$ cat config.mk
export PLATFORM = ihp-sg13g2
export DESIGN_NAME = nap_timer_sequencer_flat
export DESIGN_NICKNAME = d
export VERILOG_FILES = /design/src/rtl/nap_timer_sequencer_if.sv /design/src/rtl/nap_timer_sequencer.sv /design/src/flat_wrapper.sv
export SDC_FILE = /design/constraint.sdc
export NUM_CORES = 1
export LEC_CHECK = 0
export ABC_AREA = 1
export ABC_CLOCK_PERIOD_IN_PS = 2550
export BUFFER_PORTS_ARGS = -buffer_cell sg13g2_buf_4
export CORE_MARGIN = 22
export CORE_UTILIZATION = 59
export CTS_CLUSTER_DIAMETER = 150
export CTS_CLUSTER_SIZE = 7
export DETAILED_ROUTE_END_ITERATION = 7
export MAX_ROUTING_LAYER = Metal4
export PLACE_DENSITY = 0.88
export SYNTH_ARGS = -nofsm -noshare
export SYNTH_HDL_FRONTEND = slang
export SYNTH_SLANG_ARGS = --single-unit
$ cat constraint.sdc
create_clock -name clock -period 2.55 [get_ports clock]
set_input_delay 0.1275 -clock clock [delete_from_list [all_inputs] [get_ports clock]]
set_output_delay 0.1275 -clock clock [all_outputs]
set_load 0.05 [all_outputs]
$ cat src/rtl/nap_timer_sequencer_if.sv
// -----------------------------------------------------------------------------
// nap_timer_sequencer_if
//
// Request/response bundle between the nap-timer sequencer (initiator) and the
// BCD countdown-decrement unit (responder).
//
//   set_time  [23:0]  packed BCD {H10,H1,M10,M1,S10,S1} handed to the unit
//   start             one-cycle request strobe
//   get_time  [23:0]  packed BCD decremented result from the unit
//   complete          one-cycle response strobe
//   is_zero           unit reports that set_time was 00:00:00
//
// Modports:
//   master : the sequencer side (drives set_time/start)
//   slave  : the decrement-unit side (drives get_time/complete/is_zero)
// -----------------------------------------------------------------------------
interface nap_timer_sequencer_if;
  logic [23:0] set_time;
  logic        start;
  logic [23:0] get_time;
  logic        complete;
  logic        is_zero;

  modport master (
    output set_time,
    output start,
    input  get_time,
    input  complete,
    input  is_zero
  );

  modport slave (
    input  set_time,
    input  start,
    output get_time,
    output complete,
    output is_zero
  );
endinterface

$ cat src/rtl/nap_timer_sequencer.sv
// -----------------------------------------------------------------------------
// nap_timer_sequencer
//
// Initiator side of the nap-timer countdown. Loads a user-entered HH:MM:SS,
// then once per prescaled second hands the current time to the BCD decrement
// unit, latches the decremented result for display and raises alarm when the
// countdown reaches 00:00:00. A decrement unit that never answers within
// CPL_TIMEOUT cycles parks the sequencer in a fault state until cancelled.
//
// Parameters:
//   TICK_DIV     clock cycles per one-second tick
//   CPL_TIMEOUT  cycles allowed in WAIT_CPL without complete before fault
//
// Build option:
//   NAP_PAUSE_EN  when defined, pause_i toggles a PAUSED state that freezes
//                 the prescaler and display. When undefined, pause_i is
//                 accepted but ignored and there is no PAUSED state.
//
// Ports:
//   clock         system clock, rising edge
//   reset         asynchronous active-low reset
//   go_i          level-sampled request to start counting down user_time_i
//   cancel_i      abort to IDLE, overrides every other input
//   pause_i       pause/resume pulse (NAP_PAUSE_EN only)
//   user_time_i   packed BCD {H10,H1,M10,M1,S10,S1}
//   dec_if        master side of the decrement-unit handshake
//   cur_time_o    packed BCD display value
//   running_o     countdown in progress (including paused)
//   alarm_o       countdown finished, held until go or cancel
//   fault_o       decrement unit timed out, held until cancel
// -----------------------------------------------------------------------------
module nap_timer_sequencer #(
  parameter int unsigned TICK_DIV    = 50000000,
  parameter int unsigned CPL_TIMEOUT = 16
) (
  input  logic                  clock,
  input  logic                  reset,
  input  logic                  go_i,
  input  logic                  cancel_i,
  input  logic                  pause_i,
  input  logic [23:0]           user_time_i,
  nap_timer_sequencer_if.master dec_if,
  output logic [23:0]           cur_time_o,
  output logic                  running_o,
  output logic                  alarm_o,
  output logic                  fault_o
);

  localparam int unsigned PW = (TICK_DIV > 1) ? $clog2(TICK_DIV) : 1;
  localparam int unsigned TW = $clog2(CPL_TIMEOUT) + 1;

  localparam logic [PW-1:0] PRE_LAST = PW'(TICK_DIV - 1);
  localparam logic [TW-1:0] TO_LAST  = TW'(CPL_TIMEOUT - 1);

  typedef enum logic [2:0] {
    ST_IDLE      = 3'd0,
    ST_LOAD      = 3'd1,
    ST_WAIT_TICK = 3'd2,
    ST_REQ       = 3'd3,
    ST_WAIT_CPL  = 3'd4,
    ST_DONE      = 3'd5,
    ST_ERR       = 3'd6
`ifdef NAP_PAUSE_EN
    , ST_PAUSED  = 3'd7
`endif
  } state_e;

  // A time is enterable when every digit is decimal and both tens-of-minutes
  // and tens-of-seconds stay within 0..5. Tens-of-hours may be 0..9.
  function automatic logic bcd_time_valid(input logic [23:0] t);
    return (t[23:20] <= 4'd9) && (t[19:16] <= 4'd9) &&
           (t[15:12] <= 4'd5) && (t[11:8]  <= 4'd9) &&
           (t[7:4]   <= 4'd5) && (t[3:0]   <= 4'd9);
  endfunction

  // running covers every state in which a countdown is still owned.
  function automatic logic state_is_running(input state_e s);
    logic r;
    case (s)
      ST_LOAD,
      ST_WAIT_TICK,
      ST_REQ,
      ST_WAIT_CPL: r = 1'b1;
`ifdef NAP_PAUSE_EN
      ST_PAUSED:   r = 1'b1;
`endif
      default:     r = 1'b0;
    endcase
    return r;
  endfunction

  state_e        state_q, state_d;
  logic [PW-1:0] pre_q, pre_d;
  logic [TW-1:0] to_q, to_d;
  logic [23:0]   cur_q, cur_d;
  logic [23:0]   set_q, set_d;
  logic          start_q, start_d;
  logic          running_q, running_d;
  logic          alarm_q, alarm_d;
  logic          fault_q, fault_d;
  logic          user_valid_s;
  logic          pause_take_s;

`ifdef NAP_PAUSE_EN
  // A pause seen while a request is in flight is parked here until the
  // sequencer is back in WAIT_TICK.
  logic          pend_q, pend_d;

  assign pause_take_s = pause_i | pend_q;
`else
  logic          unused_pause_s;

  assign unused_pause_s = pause_i;
  assign pause_take_s   = 1'b0;
`endif

  assign user_valid_s = bcd_time_valid(user_time_i);

  // Next-state, datapath and registered-output decode.
  always_comb begin
    state_d = state_q;
    pre_d   = pre_q;
    to_d    = to_q;
    cur_d   = cur_q;
    set_d   = set_q;
    start_d = 1'b0;
`ifdef NAP_PAUSE_EN
    pend_d  = pend_q;
`endif

    if (cancel_i) begin
      // Display and last request are deliberately left untouched.
      state_d = ST_IDLE;
      pre_d   = '0;
`ifdef NAP_PAUSE_EN
      pend_d  = 1'b0;
`endif
    end else begin
      case (state_q)
        ST_IDLE: begin
          if (go_i && user_valid_s) begin
            if (user_time_i == 24'h00_0000) begin
              state_d = ST_DONE;
            end else begin
              state_d = ST_LOAD;
            end
          end else begin
            state_d = ST_IDLE;
          end
`ifdef NAP_PAUSE_EN
          pend_d = 1'b0;
`endif
        end

        ST_LOAD: begin
          cur_d   = user_time_i;
          pre_d   = '0;
          state_d = ST_WAIT_TICK;
        end

        ST_WAIT_TICK: begin
          if (pause_take_s) begin
            // Prescaler holds its count so the resumed second is not lost.
            state_d = ST_WAIT_TICK;
`ifdef NAP_PAUSE_EN
            state_d = ST_PAUSED;
            pend_d  = 1'b0;
`endif
          end else if (pre_q == PRE_LAST) begin
            pre_d   = '0;
            state_d = ST_REQ;
          end else begin
            pre_d   = pre_q + PW'(1);
          end
        end

        ST_REQ: begin
          set_d   = cur_q;
          start_d = 1'b1;
          to_d    = '0;
          state_d = ST_WAIT_CPL;
`ifdef NAP_PAUSE_EN
          pend_d  = pend_q | pause_i;
`endif
        end

        ST_WAIT_CPL: begin
          if (dec_if.complete) begin
            // Either zero indication ends the countdown; a zero result is
            // trusted even if the unit forgets to flag is_zero.
            if (dec_if.is_zero || (dec_if.get_time == 24'h00_0000)) begin
              cur_d   = 24'h00_0000;
              state_d = ST_DONE;
            end else begin
              cur_d   = dec_if.get_time;
              state_d = ST_WAIT_TICK;
            end
          end else if (to_q == TO_LAST) begin
            state_d = ST_ERR;
          end else begin
            to_d    = to_q + TW'(1);
          end
`ifdef NAP_PAUSE_EN
          pend_d = pend_q | pause_i;
`endif
        end

        ST_DONE: begin
          if (go_i) begin
            state_d = ST_IDLE;
          end else begin
            state_d = ST_DONE;
          end
        end

        ST_ERR: begin
          // Only cancel (handled above) leaves the fault state.
          state_d = ST_ERR;
        end

`ifdef NAP_PAUSE_EN
        ST_PAUSED: begin
          if (pause_i) begin
            state_d = ST_WAIT_TICK;
          end else begin
            state_d = ST_PAUSED;
          end
        end
`endif

        default: begin
          state_d = ST_IDLE;
          pre_d   = '0;
        end
      endcase
    end

    running_d = state_is_running(state_d);
    fault_d   = (state_d == ST_ERR);
    // alarm rises one cycle after DONE is entered and drops on the same
    // edge that leaves DONE.
    alarm_d   = (state_q == ST_DONE) && (state_d == ST_DONE);
  end

  // State, counters, datapath and output registers.
  always_ff @(posedge clock or negedge reset) begin
    if (!reset) begin
      state_q   <= ST_IDLE;
      pre_q     <= '0;
      to_q      <= '0;
      cur_q     <= 24'h00_0000;
      set_q     <= 24'h00_0000;
      start_q   <= 1'b0;
      running_q <= 1'b0;
      alarm_q   <= 1'b0;
      fault_q   <= 1'b0;
`ifdef NAP_PAUSE_EN
      pend_q    <= 1'b0;
`endif
    end else begin
      state_q   <= state_d;
      pre_q     <= pre_d;
      to_q      <= to_d;
      cur_q     <= cur_d;
      set_q     <= set_d;
      start_q   <= start_d;
      running_q <= running_d;
      alarm_q   <= alarm_d;
      fault_q   <= fault_d;
`ifdef NAP_PAUSE_EN
      pend_q    <= pend_d;
`endif
    end
  end

  assign dec_if.set_time = set_q;
  assign dec_if.start    = start_q;
  assign cur_time_o      = cur_q;
  assign running_o       = running_q;
  assign alarm_o         = alarm_q;
  assign fault_o         = fault_q;

endmodule
$ cat src/flat_wrapper.sv
// flat-port wrapper written by rule: the top's interface ports become plain ports
module nap_timer_sequencer_flat 
#(
  parameter int unsigned TICK_DIV    = 50000000,
  parameter int unsigned CPL_TIMEOUT = 16
)
  (clock, reset, go_i, cancel_i, pause_i, user_time_i, cur_time_o, running_o, alarm_o, fault_o, dec_if_set_time, dec_if_start, dec_if_get_time, dec_if_complete, dec_if_is_zero);
  nap_timer_sequencer_if dec_if_i ();
  input  logic clock;
  input  logic reset;
  input  logic go_i;
  input  logic cancel_i;
  input  logic pause_i;
  input  logic [23:0] user_time_i;
  output logic [23:0] cur_time_o;
  output logic running_o;
  output logic alarm_o;
  output logic fault_o;
  output wire logic [$bits(dec_if_i.set_time)-1:0] dec_if_set_time;
  output wire logic [$bits(dec_if_i.start)-1:0] dec_if_start;
  input wire logic [$bits(dec_if_i.get_time)-1:0] dec_if_get_time;
  input wire logic [$bits(dec_if_i.complete)-1:0] dec_if_complete;
  input wire logic [$bits(dec_if_i.is_zero)-1:0] dec_if_is_zero;
  assign dec_if_set_time = dec_if_i.set_time;
  assign dec_if_start = dec_if_i.start;
  assign dec_if_i.get_time = dec_if_get_time;
  assign dec_if_i.complete = dec_if_complete;
  assign dec_if_i.is_zero = dec_if_is_zero;
  nap_timer_sequencer #(.TICK_DIV(TICK_DIV), .CPL_TIMEOUT(CPL_TIMEOUT)) u_core (.clock(clock), .reset(reset), .go_i(go_i), .cancel_i(cancel_i), .pause_i(pause_i), .user_time_i(user_time_i), .dec_if(dec_if_i), .cur_time_o(cur_time_o), .running_o(running_o), .alarm_o(alarm_o), .fault_o(fault_o));
endmodule
### Yosys cells after proc, flatten, opt, wreduce, memory -nomap -nowiden

Cells that the tools add are included.

* add/subtract/negate cells: 2
* order comparisons: 6
* equal/unequal tests: 18
* multiplexer cells: 21
* bitwise operators: 1
* reduce and logical (&&, ||, !) cells: 18

Operator list (number)
* 26-bit two-way mux: 2
* 26-bit one-hot mux with 2 select lines: 1
* 24-bit logical NOT: 2
* 24-bit two-way mux: 2
* 24-bit one-hot mux with 2 select lines: 1
* 26-bit by 1-bit adder with 26-bit output, second input constant: 1
* 26-bit == test, second input constant: 1
* 3-bit two-way mux: 8
* 3-bit one-hot mux with 7 select lines: 1
* 3-bit == test, second input constant: 6
* 4-bit <= comparator, second input constant: 4
* 3-bit by 2-bit == test with 1-bit output, second input constant: 4
* 5-bit two-way mux: 2
* 5-bit one-hot mux with 2 select lines: 1
* 4-bit by 3-bit <= comparator with 1-bit output, second input constant: 2
* 1-bit logical AND: 7
* 3-bit by 1-bit == test with 1-bit output, second input constant: 2
* 2-bit != test, second input constant: 3
* 5-bit by 1-bit adder with 5-bit output, second input constant: 1
* 5-bit by 4-bit == test with 1-bit output, second input constant: 1
* 5-bit OR reduction: 1
* 4-bit AND reduction: 1
* 2-bit nonzero test: 2
* 4-bit OR reduction: 1
* other kinds (7): 9

* register bits after elaboration: 86
* logic and storage cells: 75

### Depth between registers and ports, before layout

Gate-level depths: netlist of run 1.

* depth in word-level cells: 13
* mapped depth: 13
* gate-level depth less buffers: 13

### Worst setup path before layout of run 1

OpenSTA, ideal clock, no wires.

* kind: register to register
* start point: register u_core.pre_q[1]
* end point: register u_core.pre_q[23]
* setup time: 0.124 ns
* arrival time: 1.237 ns
* required time: 2.426 ns
* path slack: 1.189 ns
* cell stages (with the launch flop): 9
* path buffers: 0
* period minus slack after synthesis: 1.361 ns
* cell sequence: dfrbpq_1 nand2_2 nor3_2 nand4_1 nor3_2 nand4_1 nor3_2 nand4_1 a21oi_1

* cells in the longest elaborated chain, start to end: 4

Ends and longest elaborated chain
* start: declaration: line nap_timer_sequencer.sv:93 `logic [PW-1:0] pre_q, pre_d;`
* start signal: assignment: line nap_timer_sequencer.sv:262 `pre_q <= pre_d;`
* 26-bit by 1-bit adder with 26-bit output / 26-bit == test (equally long branches): line nap_timer_sequencer.sv:173, nap_timer_sequencer.sv:169
* 26-bit two-way mux *: line nap_timer_sequencer.sv:169 `end else if (pre_q == PRE_LAST) begin`
* 26-bit one-hot mux with 2 select lines *: line nap_timer_sequencer.sv:139 `case (state_q)`
* 26-bit two-way mux *: line nap_timer_sequencer.sv:131 `if (cancel_i) begin`

Mark *: on every way between the ends. The rest lies on a longest branch, timed or not.
A chain may end at the register's enable or synchronous reset.

### Worst setup path in the final report of run 1

* start point: register u_core.pre_q[1]
* end point: register u_core.pre_q[21]

Same word-level chain as after synthesis.

==> results of run 1 <==
==> registers in the layout (all words and copies together), names as in the netlist <==
| name | cells |
|---|---|
| u_core.alarm_o | 1 |
| u_core.to_q | 5 |
| u_core.cur_time_o | 24 |
| u_core.dec_if.set_time | 24 |
| u_core.state_q | 3 |
| u_core.pre_q | 26 |
| u_core.dec_if.start | 1 |
| u_core.running_o | 1 |
| u_core.fault_o | 1 |
==> cell families after synthesis <==
group / count (synthesis) / synth area share [%]
compound gates: 127 / 15.41
xor+xnor: 1 / 0.1855
buf+inv: 106 / 7.907
flops: 86 / 53.84
simple gates: 213 / 22.65
==> layout make-up <==
cell class | instances | share of cell area (%)
Sequential cell | 86 | 40.90
Timing Repair Buffer | 168 | 21.19
Inverter | 85 | 4.509
Clock inverter | 10 | 0.5285
Multi-Input combinational cell | 341 | 29.06
Clock buffer | 17 | 3.805
==> Yosys cell counts <==
| cell type | n |
|---|---|
| dfrbpq_1 | 86 |
| inv_1 | 84 |
| a21oi_1 | 82 |
| nor2_1 | 77 |
| nand2_1 | 55 |
| nand3_1 | 31 |
| o21ai_1 | 22 |
| buf_1 | 20 |
| a22oi_1 | 17 |
| nand4_1 | 12 |
| nor4_1 | 10 |
| nor3_1 | 7 |
| nand2b_1 | 6 |
| a21o_1 | 5 |
| nor2b_1 | 4 |
| nor3_2 | 4 |
| and2_1 | 3 |
| a221oi_1 | 1 |
| and4_1 | 1 |
| buf_2 | 1 |
| inv_2 | 1 |
| nand2_2 | 1 |
| or2_1 | 1 |
| or3_1 | 1 |
| xnor2_1 | 1 |
==> per-stage QoR <==
| step | cells | hold slack (ps) |
|---|---|---|
| after floorplan | 533 | 224.5 |
| after CTS | 704 | 0.6628 |
| after detailed placement | 659 | 276.0 |
| final | 707 | 14.78 |
| after global routing | 707 | 5.661 |
| after global placement | 659 | 266.7 |
==> per-layer routing <==
layer   routed length [um]  up-vias  GRT usage (%)
Metal5                   0        -              -
Metal4                1683        0          1.107
Metal3                7321      246          13.51
Metal2               10200     2110          27.57
Metal1                   -     2177              -
==> tightest hold or removal path: cells and delay by family <==
family	cells	cell delay, ps
compound gates	2	120
buf+inv	1	60
==> how the worst max path moves through the flow <==
stage                          startpoint                to  slack (ps)  cells past startpoint
after global routing      u_core.pre_q[1]  u_core.pre_q[21]         640                     10
after global placement    u_core.pre_q[1]  u_core.pre_q[23]         970                      8
final                     u_core.pre_q[1]  u_core.pre_q[21]         800                     10
after detailed placement  u_core.pre_q[1]  u_core.pre_q[11]         910                     12
after floorplan           u_core.pre_q[1]  u_core.pre_q[23]        1190                      8
after CTS                 u_core.pre_q[1]  u_core.pre_q[21]         840                     10
==> report_power, final <==
| group | switching, mW | internal (mW) |
|---|---|---|
| registers | 0.0387 | 1.91 |
| logic | 0.271 | 0.175 |
| clock network | 0.350 | 0.485 |
==> impl_metrics.yaml, run 1 <==
cts:
  cts_tree: "done"
  htreeDepth: 4
  holdBufCountCts: 18
  postCtsResizedCells: 0
  post-cts-setup-buffers: 0
  root_buffer: "buf_4"
  path_clk_slew_ps: 40
  cts_buffer_depth: 2
  cts_sinks: 86
  clk_latency_ps: 340
  cts_buffers: 17
floorplan:
  n_tap_cell: 0
  die_y_um: 159.2
  core_sq_um: 13010
  start_util_pct: 60.15
  num_rows: 30
  dieWidth_um: 159.2
  ios: 107
  fp.dieArea_sq_um: 25330
worst_setup_path:
  worstSetupStartpointType: "flop"
  cp.arrival_ps: 1950
  crit_type: "reg2reg"
  timing.rr.end: "u_core.pre_q[21]"
  cp_cell_sequence: "nand2_2, nor3_2, nand4_1, nor3_2, nand4_1, nor3_2, inv_1, nand2_1, nand2_1, o21ai_1"
  critPathMaxFanout: 4
  cp_slowest_cell: "nand4_1"
  path_delay_family: "simple AND/OR/NAND/NOR gates"
  cp_num_buf_inv: 1
  reg2reg_depth: 10
  required_ps: 2750
  cp-end-kind: "flop"
  r2r-start: "u_core.pre_q[1]"
  r2r_setup_slack_ps: 800
  cpPeakStageDelay_ps: 290
  cp_common_cell: "nor3_2"
place:
  place.gp.congestion: 0.6509
  preCtsSetupSlack_ps: 906.0
  port_buffers: 105
  hpwlAfterDp_mm: 14.72
  dpl_cell_area_sq_um: 9511
timing:
  slew-limit-headroom_pct: 84.04
  finalCriticalPeriod_ps: 1753
  slew_viol_final: 0
  finalSetupViolCount: 0
  worstMarginPinSlew_ps: 400.2
  hold_viol: 0
  fin_skew_ps: 10.16
  max_freq_ghz: 0.5705
  rsz0062_at_grt: "no"
  drv_fanout: 1
  period_share_pct: 68.74
  setup_ws_ps: 797.1
  totalNegativeSetupSlack_ps: 0
cells_and_area:
  stdcell_area_sq_um: 10300
  area_growth_pct: 31.62
  layout.cells.most_common: "buf_4"
  multiInputGateArea_sq_um: 2994
  final_cell_mix: "buf_4 (107), inv_1 (94), dfrbpq_1 (86)"
  post-route-util_pct: 79.18
  antennaDiodeCount: 0
  ff_latch_area_sq_um: 4213
  nFillCells: 488
  layout.nets: 754
  layout-drive-gt1-share_pct: 18.53
synthesis:
  synth.largest_area_cell: "dfrbpq_1"
  avgSynthCellArea_sq_um: 14.68
  ys_ff_latch: 86
  yosysSeqAreaShare_pct: 53.84
  syn-num-nets: 588
  synth.area.top_cells: "dfrbpq_1 (54%), a21oi_1 (9.5%), nor2_1 (7.1%), inv_1 (5.8%), nand2_1 (5.1%)"
  yosysWarnings: 1
  syn_inst: 533
  syn_area_sq_um: 7826
  synth.top_cell.area_share_pct: 53.84
  ys_types: 25
global_route:
  grt_antenna_before_repair: 0
  grt_overflow: 0
  grt_max_degree: 17
  grt_pass1_wl_mm: 29.30
  grt_pass1_vias: 4377
  grt_use_total_pct: 14.01
drt:
  via_per_inst: 6.412
  route.vias.total: 4533
  drc_errors: 0
  drt_pass1_iterations: 4
  wirelength_mm: 19.20
  antenna_left: 0
  wl_per_cell_um: 27.16
  drt_iter0_markers: 298
run_status:
  status: "finished, violations left"
  failed_checks: "fanout limit"
power_and_ir_drop:
  power_mw: 3.230
  power.density_nw_per_um2: 313.6
  leakage_nw: 256.7
  ir_drop_uv: 5456
min_path:
  hold_start: "user_time_i[6]"
  whs_path_depth: 3
  min_to: "u_core.cur_time_o[6]"
  hp-class: "in2reg"
flow_run:
  maxCapViolCount: 0
Power figures use the tool's default switching activity.
==> run 2, diff against run 1 <==
--- a/config.mk
+++ b/config.mk
@@ -5,16 +5,16 @@
 export SDC_FILE = /design/constraint.sdc
 export NUM_CORES = 1
 export LEC_CHECK = 0
-export ABC_AREA = 1
-export ABC_CLOCK_PERIOD_IN_PS = 2550
+export ABC_AREA = 0
+export ABC_CLOCK_PERIOD_IN_PS = 1500
 export BUFFER_PORTS_ARGS = -buffer_cell sg13g2_buf_4
 export CORE_MARGIN = 22
-export CORE_UTILIZATION = 59
+export CORE_UTILIZATION = 50
 export CTS_CLUSTER_DIAMETER = 150
 export CTS_CLUSTER_SIZE = 7
 export DETAILED_ROUTE_END_ITERATION = 7
 export MAX_ROUTING_LAYER = Metal4
-export PLACE_DENSITY = 0.88
+export PLACE_DENSITY = 0.79
 export SYNTH_ARGS = -nofsm -noshare
 export SYNTH_HDL_FRONTEND = slang
 export SYNTH_SLANG_ARGS = --single-unit
==> constraint.sdc (replaced) <==
create_clock -name clock -period 1.5 [get_ports clock]
set_input_delay 0.075 -clock clock [delete_from_list [all_inputs] [get_ports clock]]
set_output_delay 0.075 -clock clock [all_outputs]
set_load 0.05 [all_outputs]
==> run 2 against run 1 <==
  * The run still ends with fanout limit unresolved
  * Final area increased by 4.7%
  * Clock power increased by 73%
  * Sequential share of layout area decreased by 1.8 points
  * Hold slack got worse by 5.9 ps
  * Clock skew decreased by 1.9 ps
  * Largest cell class unchanged
==> impl_metrics.yaml, run 2 <==
worst_setup_path:
  required_ps: 1710
  r2r_setup_slack_ps: 140
  worstSetupStartpointType: "input pin"
  cp.arrival_ps: 1600
  critPathMaxFanout: 6
  cp_slowest_cell: "dlygate4sd3_1"
  cp-end-kind: "flop"
  cp_cell_sequence: "dlygate4sd3_1, buf_4, nor4_1, nand4_1, o21ai_1, nor2_1, buf_1, a22oi_1, a21oi_1"
  crit_type: "in2reg"
  cpPeakStageDelay_ps: 400
cells_and_area:
  layout.nets: 710
  area_growth_pct: 33.79
  nFillCells: 692
  antennaDiodeCount: 0
  ff_latch_area_sq_um: 4213
  final_cell_mix: "buf_4 (107), dfrbpq_1 (86), buf_1 (58)"
  largest_reg_flops: 26
  multiInputGateArea_sq_um: 3400
  layout.cells.most_common: "buf_4"
  layout-drive-gt1-share_pct: 21.57
  regMostFlops: "u_core.pre_q"
power_and_ir_drop:
  leakage_nw: 407.3
  ir_drop_uv: 17710
  p_comb_share_pct: 11.5
  power_frac_clock_pct: 26.9
  power.density_nw_per_um2: 495.7
  swShare_pct: 19.22
  p_sw_mw: 1.027
  seq_power_share_pct: 61.6
  internal-power_mw: 4.317
drt:
  wirelength_mm: 20.82
  drt_iter0_markers: 317
  drt_pass1_iterations: 4
  antenna_left: 0
  wl_per_cell_um: 31.41
  route.vias.total: 4302
  drc_errors: 0
  metal2Wirelength_mm: 10.59
  via_per_inst: 6.489
  metal4RoutedLength_mm: 1.284
  wl_metal3_mm: 8.948
timing:
  period_share_pct: 92.52
  worstMarginPinSlew_ps: 256.2
  fin_skew_ps: 8.302
  rsz0062_at_grt: "no"
  finalSetupViolCount: 0
  slew-limit-headroom_pct: 89.78
  slew_viol_final: 0
  totalNegativeSetupSlack_ps: 0
  drv_fanout: 1
  max_freq_ghz: 0.7206
  finalCriticalPeriod_ps: 1388
  hold_viol: 0
  setup_ws_ps: 112.2
run_status:
  failed_checks: "fanout limit"
  status: "finished, violations left"
place:
  hpwlAfterDp_mm: 14.42
  preCtsSetupSlack_ps: 145.2
  port_buffers: 105
  place.gp.congestion: 0.7373
synthesis:
  ys_types: 35
  syn_area_sq_um: 8060
  avgSynthCellArea_sq_um: 17.44
  synthTopCellsByCount: "dfrbpq_1 (86), a21oi_1 (51), nor2_1 (49), o21ai_1 (46), mux2_1 (27)"
  synth_flop_cell: "dfrbpq_1"
  syn_inst: 462
  ys_ff_latch: 86
  synth.top_cell.area_share_pct: 52.28
  syn-num-nets: 517
  yosysSeqAreaShare_pct: 52.28
  synth.largest_area_cell: "dfrbpq_1"
  yosysWarnings: 1
  synth.area.top_cells: "dfrbpq_1 (52%), mux2_1 (6.1%), a21oi_1 (5.7%), o21ai_1 (5.2%), nor2_1 (4.4%)"
  synth_most_common_cell: "dfrbpq_1"
min_path:
  hp-class: "in2reg"
floorplan:
  fp.dieArea_sq_um: 29230
  core_sq_um: 15810
  dieWidth_um: 171.0
  num_rows: 33
  n_tap_cell: 0
  start_util_pct: 50.99
  ios: 107
  die_y_um: 171.0
cts:
  cts_buffers: 17
  htreeDepth: 4
  cts_tree: "done"
  root_buffer: "buf_4"
  post-cts-setup-buffers: 0
  path_clk_slew_ps: 40
  postCtsResizedCells: 0
  clk_latency_ps: 330
  cts_sinks: 86
  holdBufCountCts: 38
  cts_buffer_depth: 2
global_route:
  grt_max_degree: 17
  grt_use_total_pct: 13.41
  grt_antenna_before_repair: 0
  grt_overflow: 0
  grt_pass1_wl_mm: 31.38
  grt_pass1_vias: 4343
flow_run:
  maxCapViolCount: 0
## run 2: worst paths after layout
path,start,end,depth (start not counted)
setup / recovery,dec_if_get_time[18],u_core.cur_time_o[6],9
max in group asynchronous,reset,u_core.state_q[1],3
hold / removal,user_time_i[15],u_core.cur_time_o[15],3
setup reg to reg,u_core.pre_q[9],u_core.pre_q[21],8
hold reg to reg,u_core.to_q[4],u_core.to_q[4],1
min in group asynchronous,reset,u_core.dec_if.set_time[9],2
## run 2: layout make-up
class	instances	share of cell area, %
clock buffer	17	3.635
clock inverter	10	0.5048
inverter	12	0.6058
multi-input combinational	329	31.53
sequential	86	39.07
timing repair buffer	209	24.65
## run 2: cell families (layout without fill, tap and decap cells)
kind of cell,Yosys count,in the layout,synth area share (%)
xor gates and xnor gates,1,1,0.1801
AOI/OAI and AO/OA,126,126,15.37
and+or+nand+nor,175,175,20.56
muxes,27,27,6.079
buffers and inverters,47,248,5.538
DFF,86,86,52.28
## run 2: power by group through the flow
stage | sequential, mW | combinational [mW] | clock (mW)
2_1_floorplan | 3.46 | 0.0831 | 0
6_report | 3.29 | 0.616 | 1.44
4_1_cts | 3.29 | 0.598 | 1.45
3_3_place_gp | 3.32 | 0.522 | 0
3_5_place_dp | 3.32 | 0.529 | 0
5_1_grt | 3.30 | 0.646 | 1.55
## run 2: metrics by stage
step / cell area, sq um / total power, mW / hold WS, ps / cells / util [%]
after floorplan: 8060 / 3.545 / 172.0 / 462 / -
after global placement: 9683 / 3.838 / 268.3 / 596 / 61.26
after detailed placement: 9683 / 3.848 / 275.1 / 596 / 61.26
after CTS: 10750 / 5.335 / 1.666 / 661 / 68.01
after global routing: 10780 / 5.495 / 2.175 / 663 / 68.22
final: 10780 / 5.345 / 8.837 / 663 / 68.22
## run 2: worst max-delay path: cells and delay by family
kind	cells	cell delay, ps
AND/OR/NAND/NOR	3	460
AO/OA/AOI/OAI	3	450
buffers and inverters	3	630
## run 2: layer usage
layer	vias to the layer above	share of wire (%)	global-route usage, %
Metal1	2128	-	-
Metal2	2015	51	24.97
Metal3	159	43	14.15
Metal4	0	6.2	0.8799
Metal5	-	0	-
==> run 3, diff against run 2 <==
--- a/config.mk
+++ b/config.mk
@@ -6,15 +6,15 @@
 export NUM_CORES = 1
 export LEC_CHECK = 0
 export ABC_AREA = 0
-export ABC_CLOCK_PERIOD_IN_PS = 1500
+export ABC_CLOCK_PERIOD_IN_PS = 1300
 export BUFFER_PORTS_ARGS = -buffer_cell sg13g2_buf_4
 export CORE_MARGIN = 22
-export CORE_UTILIZATION = 50
+export CORE_UTILIZATION = 55
 export CTS_CLUSTER_DIAMETER = 150
 export CTS_CLUSTER_SIZE = 7
 export DETAILED_ROUTE_END_ITERATION = 7
 export MAX_ROUTING_LAYER = Metal4
-export PLACE_DENSITY = 0.79
+export PLACE_DENSITY = 0.82
 export SYNTH_ARGS = -nofsm -noshare
 export SYNTH_HDL_FRONTEND = slang
 export SYNTH_SLANG_ARGS = --single-unit
==> constraint.sdc (replaced) <==
create_clock -name clock -period 1.3 [get_ports clock]
set_input_delay 0.065 -clock clock [delete_from_list [all_inputs] [get_ports clock]]
set_output_delay 0.065 -clock clock [all_outputs]
set_load 0.05 [all_outputs]
==> run 3 against run 2 <==
  * The run still ends with fanout limit unresolved
  * Setup slack got worse by 97 ps
  * Register-to-register slack got worse by 90 ps
  * Flip-flop and latch count did not move
  * Critical path depth did not move
  * Die area fell by 6.8%
  * Non-clock buffer count rose by 37
  * Clock skew fell by 1.6 ps
  * Wire length rose by 14%
  * Sequential share of layout area fell by 1.7 points
  * Cell count rose by 5.6%
  * Critical path type unchanged
  * Critical endpoint is now u_core.cur_time_o[13]
==> impl_metrics.yaml, run 3 (synthesis gave the netlist of run 2 again) <==
global_route:
  grt_overflow: 0
  metal2_usage_pct: 30.44
  grt_util_metal4_pct: 1.397
  grt_antenna_before_repair: 0
  busiest_layer: "Metal2"
  grt_pass1_wl_mm: 33.72
  grt_use_total_pct: 15.74
  grt_pass1_vias: 4526
  metal3_usage_pct: 15.46
  grt_max_degree: 17
floorplan:
  n_tap_cell: 0
  num_rows: 31
  fp.dieArea_sq_um: 27240
  ios: 107
  dieWidth_um: 165.1
  start_util_pct: 56.86
  core_sq_um: 14170
  die_y_um: 165.1
cts:
  cts_buffers: 17
  cts_sinks: 86
  clk_latency_ps: 340
  path_clk_slew_ps: 40
  root_buffer: "buf_4"
  cts_tree: "done"
  cts_buffer_depth: 2
  htreeDepth: 4
cells_and_area:
  area_growth_pct: 40.14
  layout-drive-gt1-share_pct: 26.57
  layout.nets: 747
  multiInputGateArea_sq_um: 3484
  ff_latch_area_sq_um: 4226
  stdcell_area_sq_um: 11290
  final_cell_mix: "buf_4 (110), dfrbpq_1 (79), buf_1 (66)"
  nFillCells: 521
  regMostFlops: "u_core.pre_q"
  layout.cells.most_common: "buf_4"
  antennaDiodeCount: 0
  largest_reg_flops: 26
timing:
  fin_skew_ps: 6.660
  slew_viol_final: 0
  max_freq_ghz: 0.7781
  hold_viol: 0
  slew-limit-headroom_pct: 87.26
  drv_fanout: 1
  worstMarginPinSlew_ps: 319.5
  period_share_pct: 98.86
  finalSetupViolCount: 0
  worst_hold_slack_ps: 21.37
  rsz0062_at_grt: "yes"
  finalCriticalPeriod_ps: 1285
worst_setup_path:
  critPathMaxFanout: 7
  cpPeakStageDelay_ps: 390
  cp-end-kind: "flop"
  timing.rr.end: "u_core.cur_time_o[13]"
  r2r_setup_slack_ps: 50
  crit_type: "in2reg"
  reg2reg_depth: 7
  cp.arrival_ps: 1500
  worstSetupStartpointType: "input pin"
  cp_cell_sequence: "dlygate4sd3_1, buf_4, nor4_2, nand2_1, o21ai_1, nor2_1, buf_2, a22oi_1, a21oi_1"
  required_ps: 1510
  cp_slowest_cell: "dlygate4sd3_1"
  r2r-start: "u_core.state_q[1]"
min_path:
  whs_path_depth: 4
  min_to: "u_core.cur_time_o[8]"
  hold_start: "dec_if_get_time[8]"
  hp-class: "in2reg"
place:
  port_buffers: 105
  hpwlAfterDp_mm: 14.73
  dpl_cell_area_sq_um: 9863
  place.gp.congestion: 0.6746
drt:
  route.vias.total: 4725
  antenna_left: 0
  drt_iter0_markers: 447
  via_per_inst: 6.750
  wirelength_mm: 23.73
  wl_metal3_mm: 9.413
  drc_errors: 0
  metal2Wirelength_mm: 11.82
  wl_per_cell_um: 33.90
  drt_pass1_iterations: 4
  metal4RoutedLength_mm: 2.494
power_and_ir_drop:
  leakage_nw: 285.8
  power.density_nw_per_um2: 552.9
  ir_drop_uv: 8714
run_status:
  failed_checks: "fanout limit"
  status: "finished, violations left"
flow_run:
  maxCapViolCount: 0
-- run 3: cell types whose count changed in the layout (fill, tap and decap cells not counted), sizes merged --
cell	before	now
buf	186	218
dlygate4sd2	0	1
dlygate4sd3	40	44
-- run 3: cell type report --
class | instances | share of cell area [%]
Multi-Input combinational cell | 329 | 30.84
Sequential cell | 86 | 37.41
Timing Repair Buffer | 246 | 27.21
Clock buffer | 17 | 3.470
Inverter | 12 | 0.5783
Clock inverter | 10 | 0.4819
-- run 3: worst max-delay path, delay by kind of cell --
family / cells / cell delay (ps)
buffers and inverters: 3 / 620
and+or+nand+nor: 3 / 400
AOI/OAI and AO/OA: 3 / 420
-- run 3: worst max path at each step --
stage	start	cells past startpoint	to
floorplan	u_core.pre_q[0]	10	u_core.pre_q[22]
global route	user_time_i[23]	8	u_core.fault_o
global placement	u_core.pre_q[10]	6	u_core.pre_q[23]
finish	dec_if_get_time[22]	9	u_core.cur_time_o[13]
detailed placement	u_core.pre_q[10]	7	u_core.pre_q[21]
CTS	dec_if_get_time[16]	9	u_core.cur_time_o[16]
-- run 3: metrics by stage --
stage	std cells	util [%]	worst slack, ps	power, mW	setup TNS (ps)
after floorplan	462	-	8.505	4.091	0
after global placement	611	69.59	42.65	4.433	0
after detailed placement	611	69.59	-15.56	4.445	-16.17
after CTS	683	77.87	5.076	6.189	0
after global routing	700	79.69	-21.80	6.398	-88.02
final	700	79.69	14.77	6.245	0
-- run 3: timing repair --
item | in CTS | in global routing
endpoints found under the hold margin | 26 | 1
gates resized for setup | 0 | 35
setup endpoints to repair | 3 | 47
setup buffers | 1 | 16
gates cloned | 0 | 0
hold buffers | 44 | 1
pin swaps | 1 | 16
-- run 3: metal layers --
layer | share of wire [%] | up-vias
Metal1 | - | 2199
Metal2 | 50 | 2196
Metal3 | 40 | 330
Metal4 | 11 | 0
Metal5 | 0 | -
-- run 3: where the power goes --
group,switching (mW),internal [mW]
registers,0.0802,3.72
clock network,0.741,0.953
logic,0.424,0.324
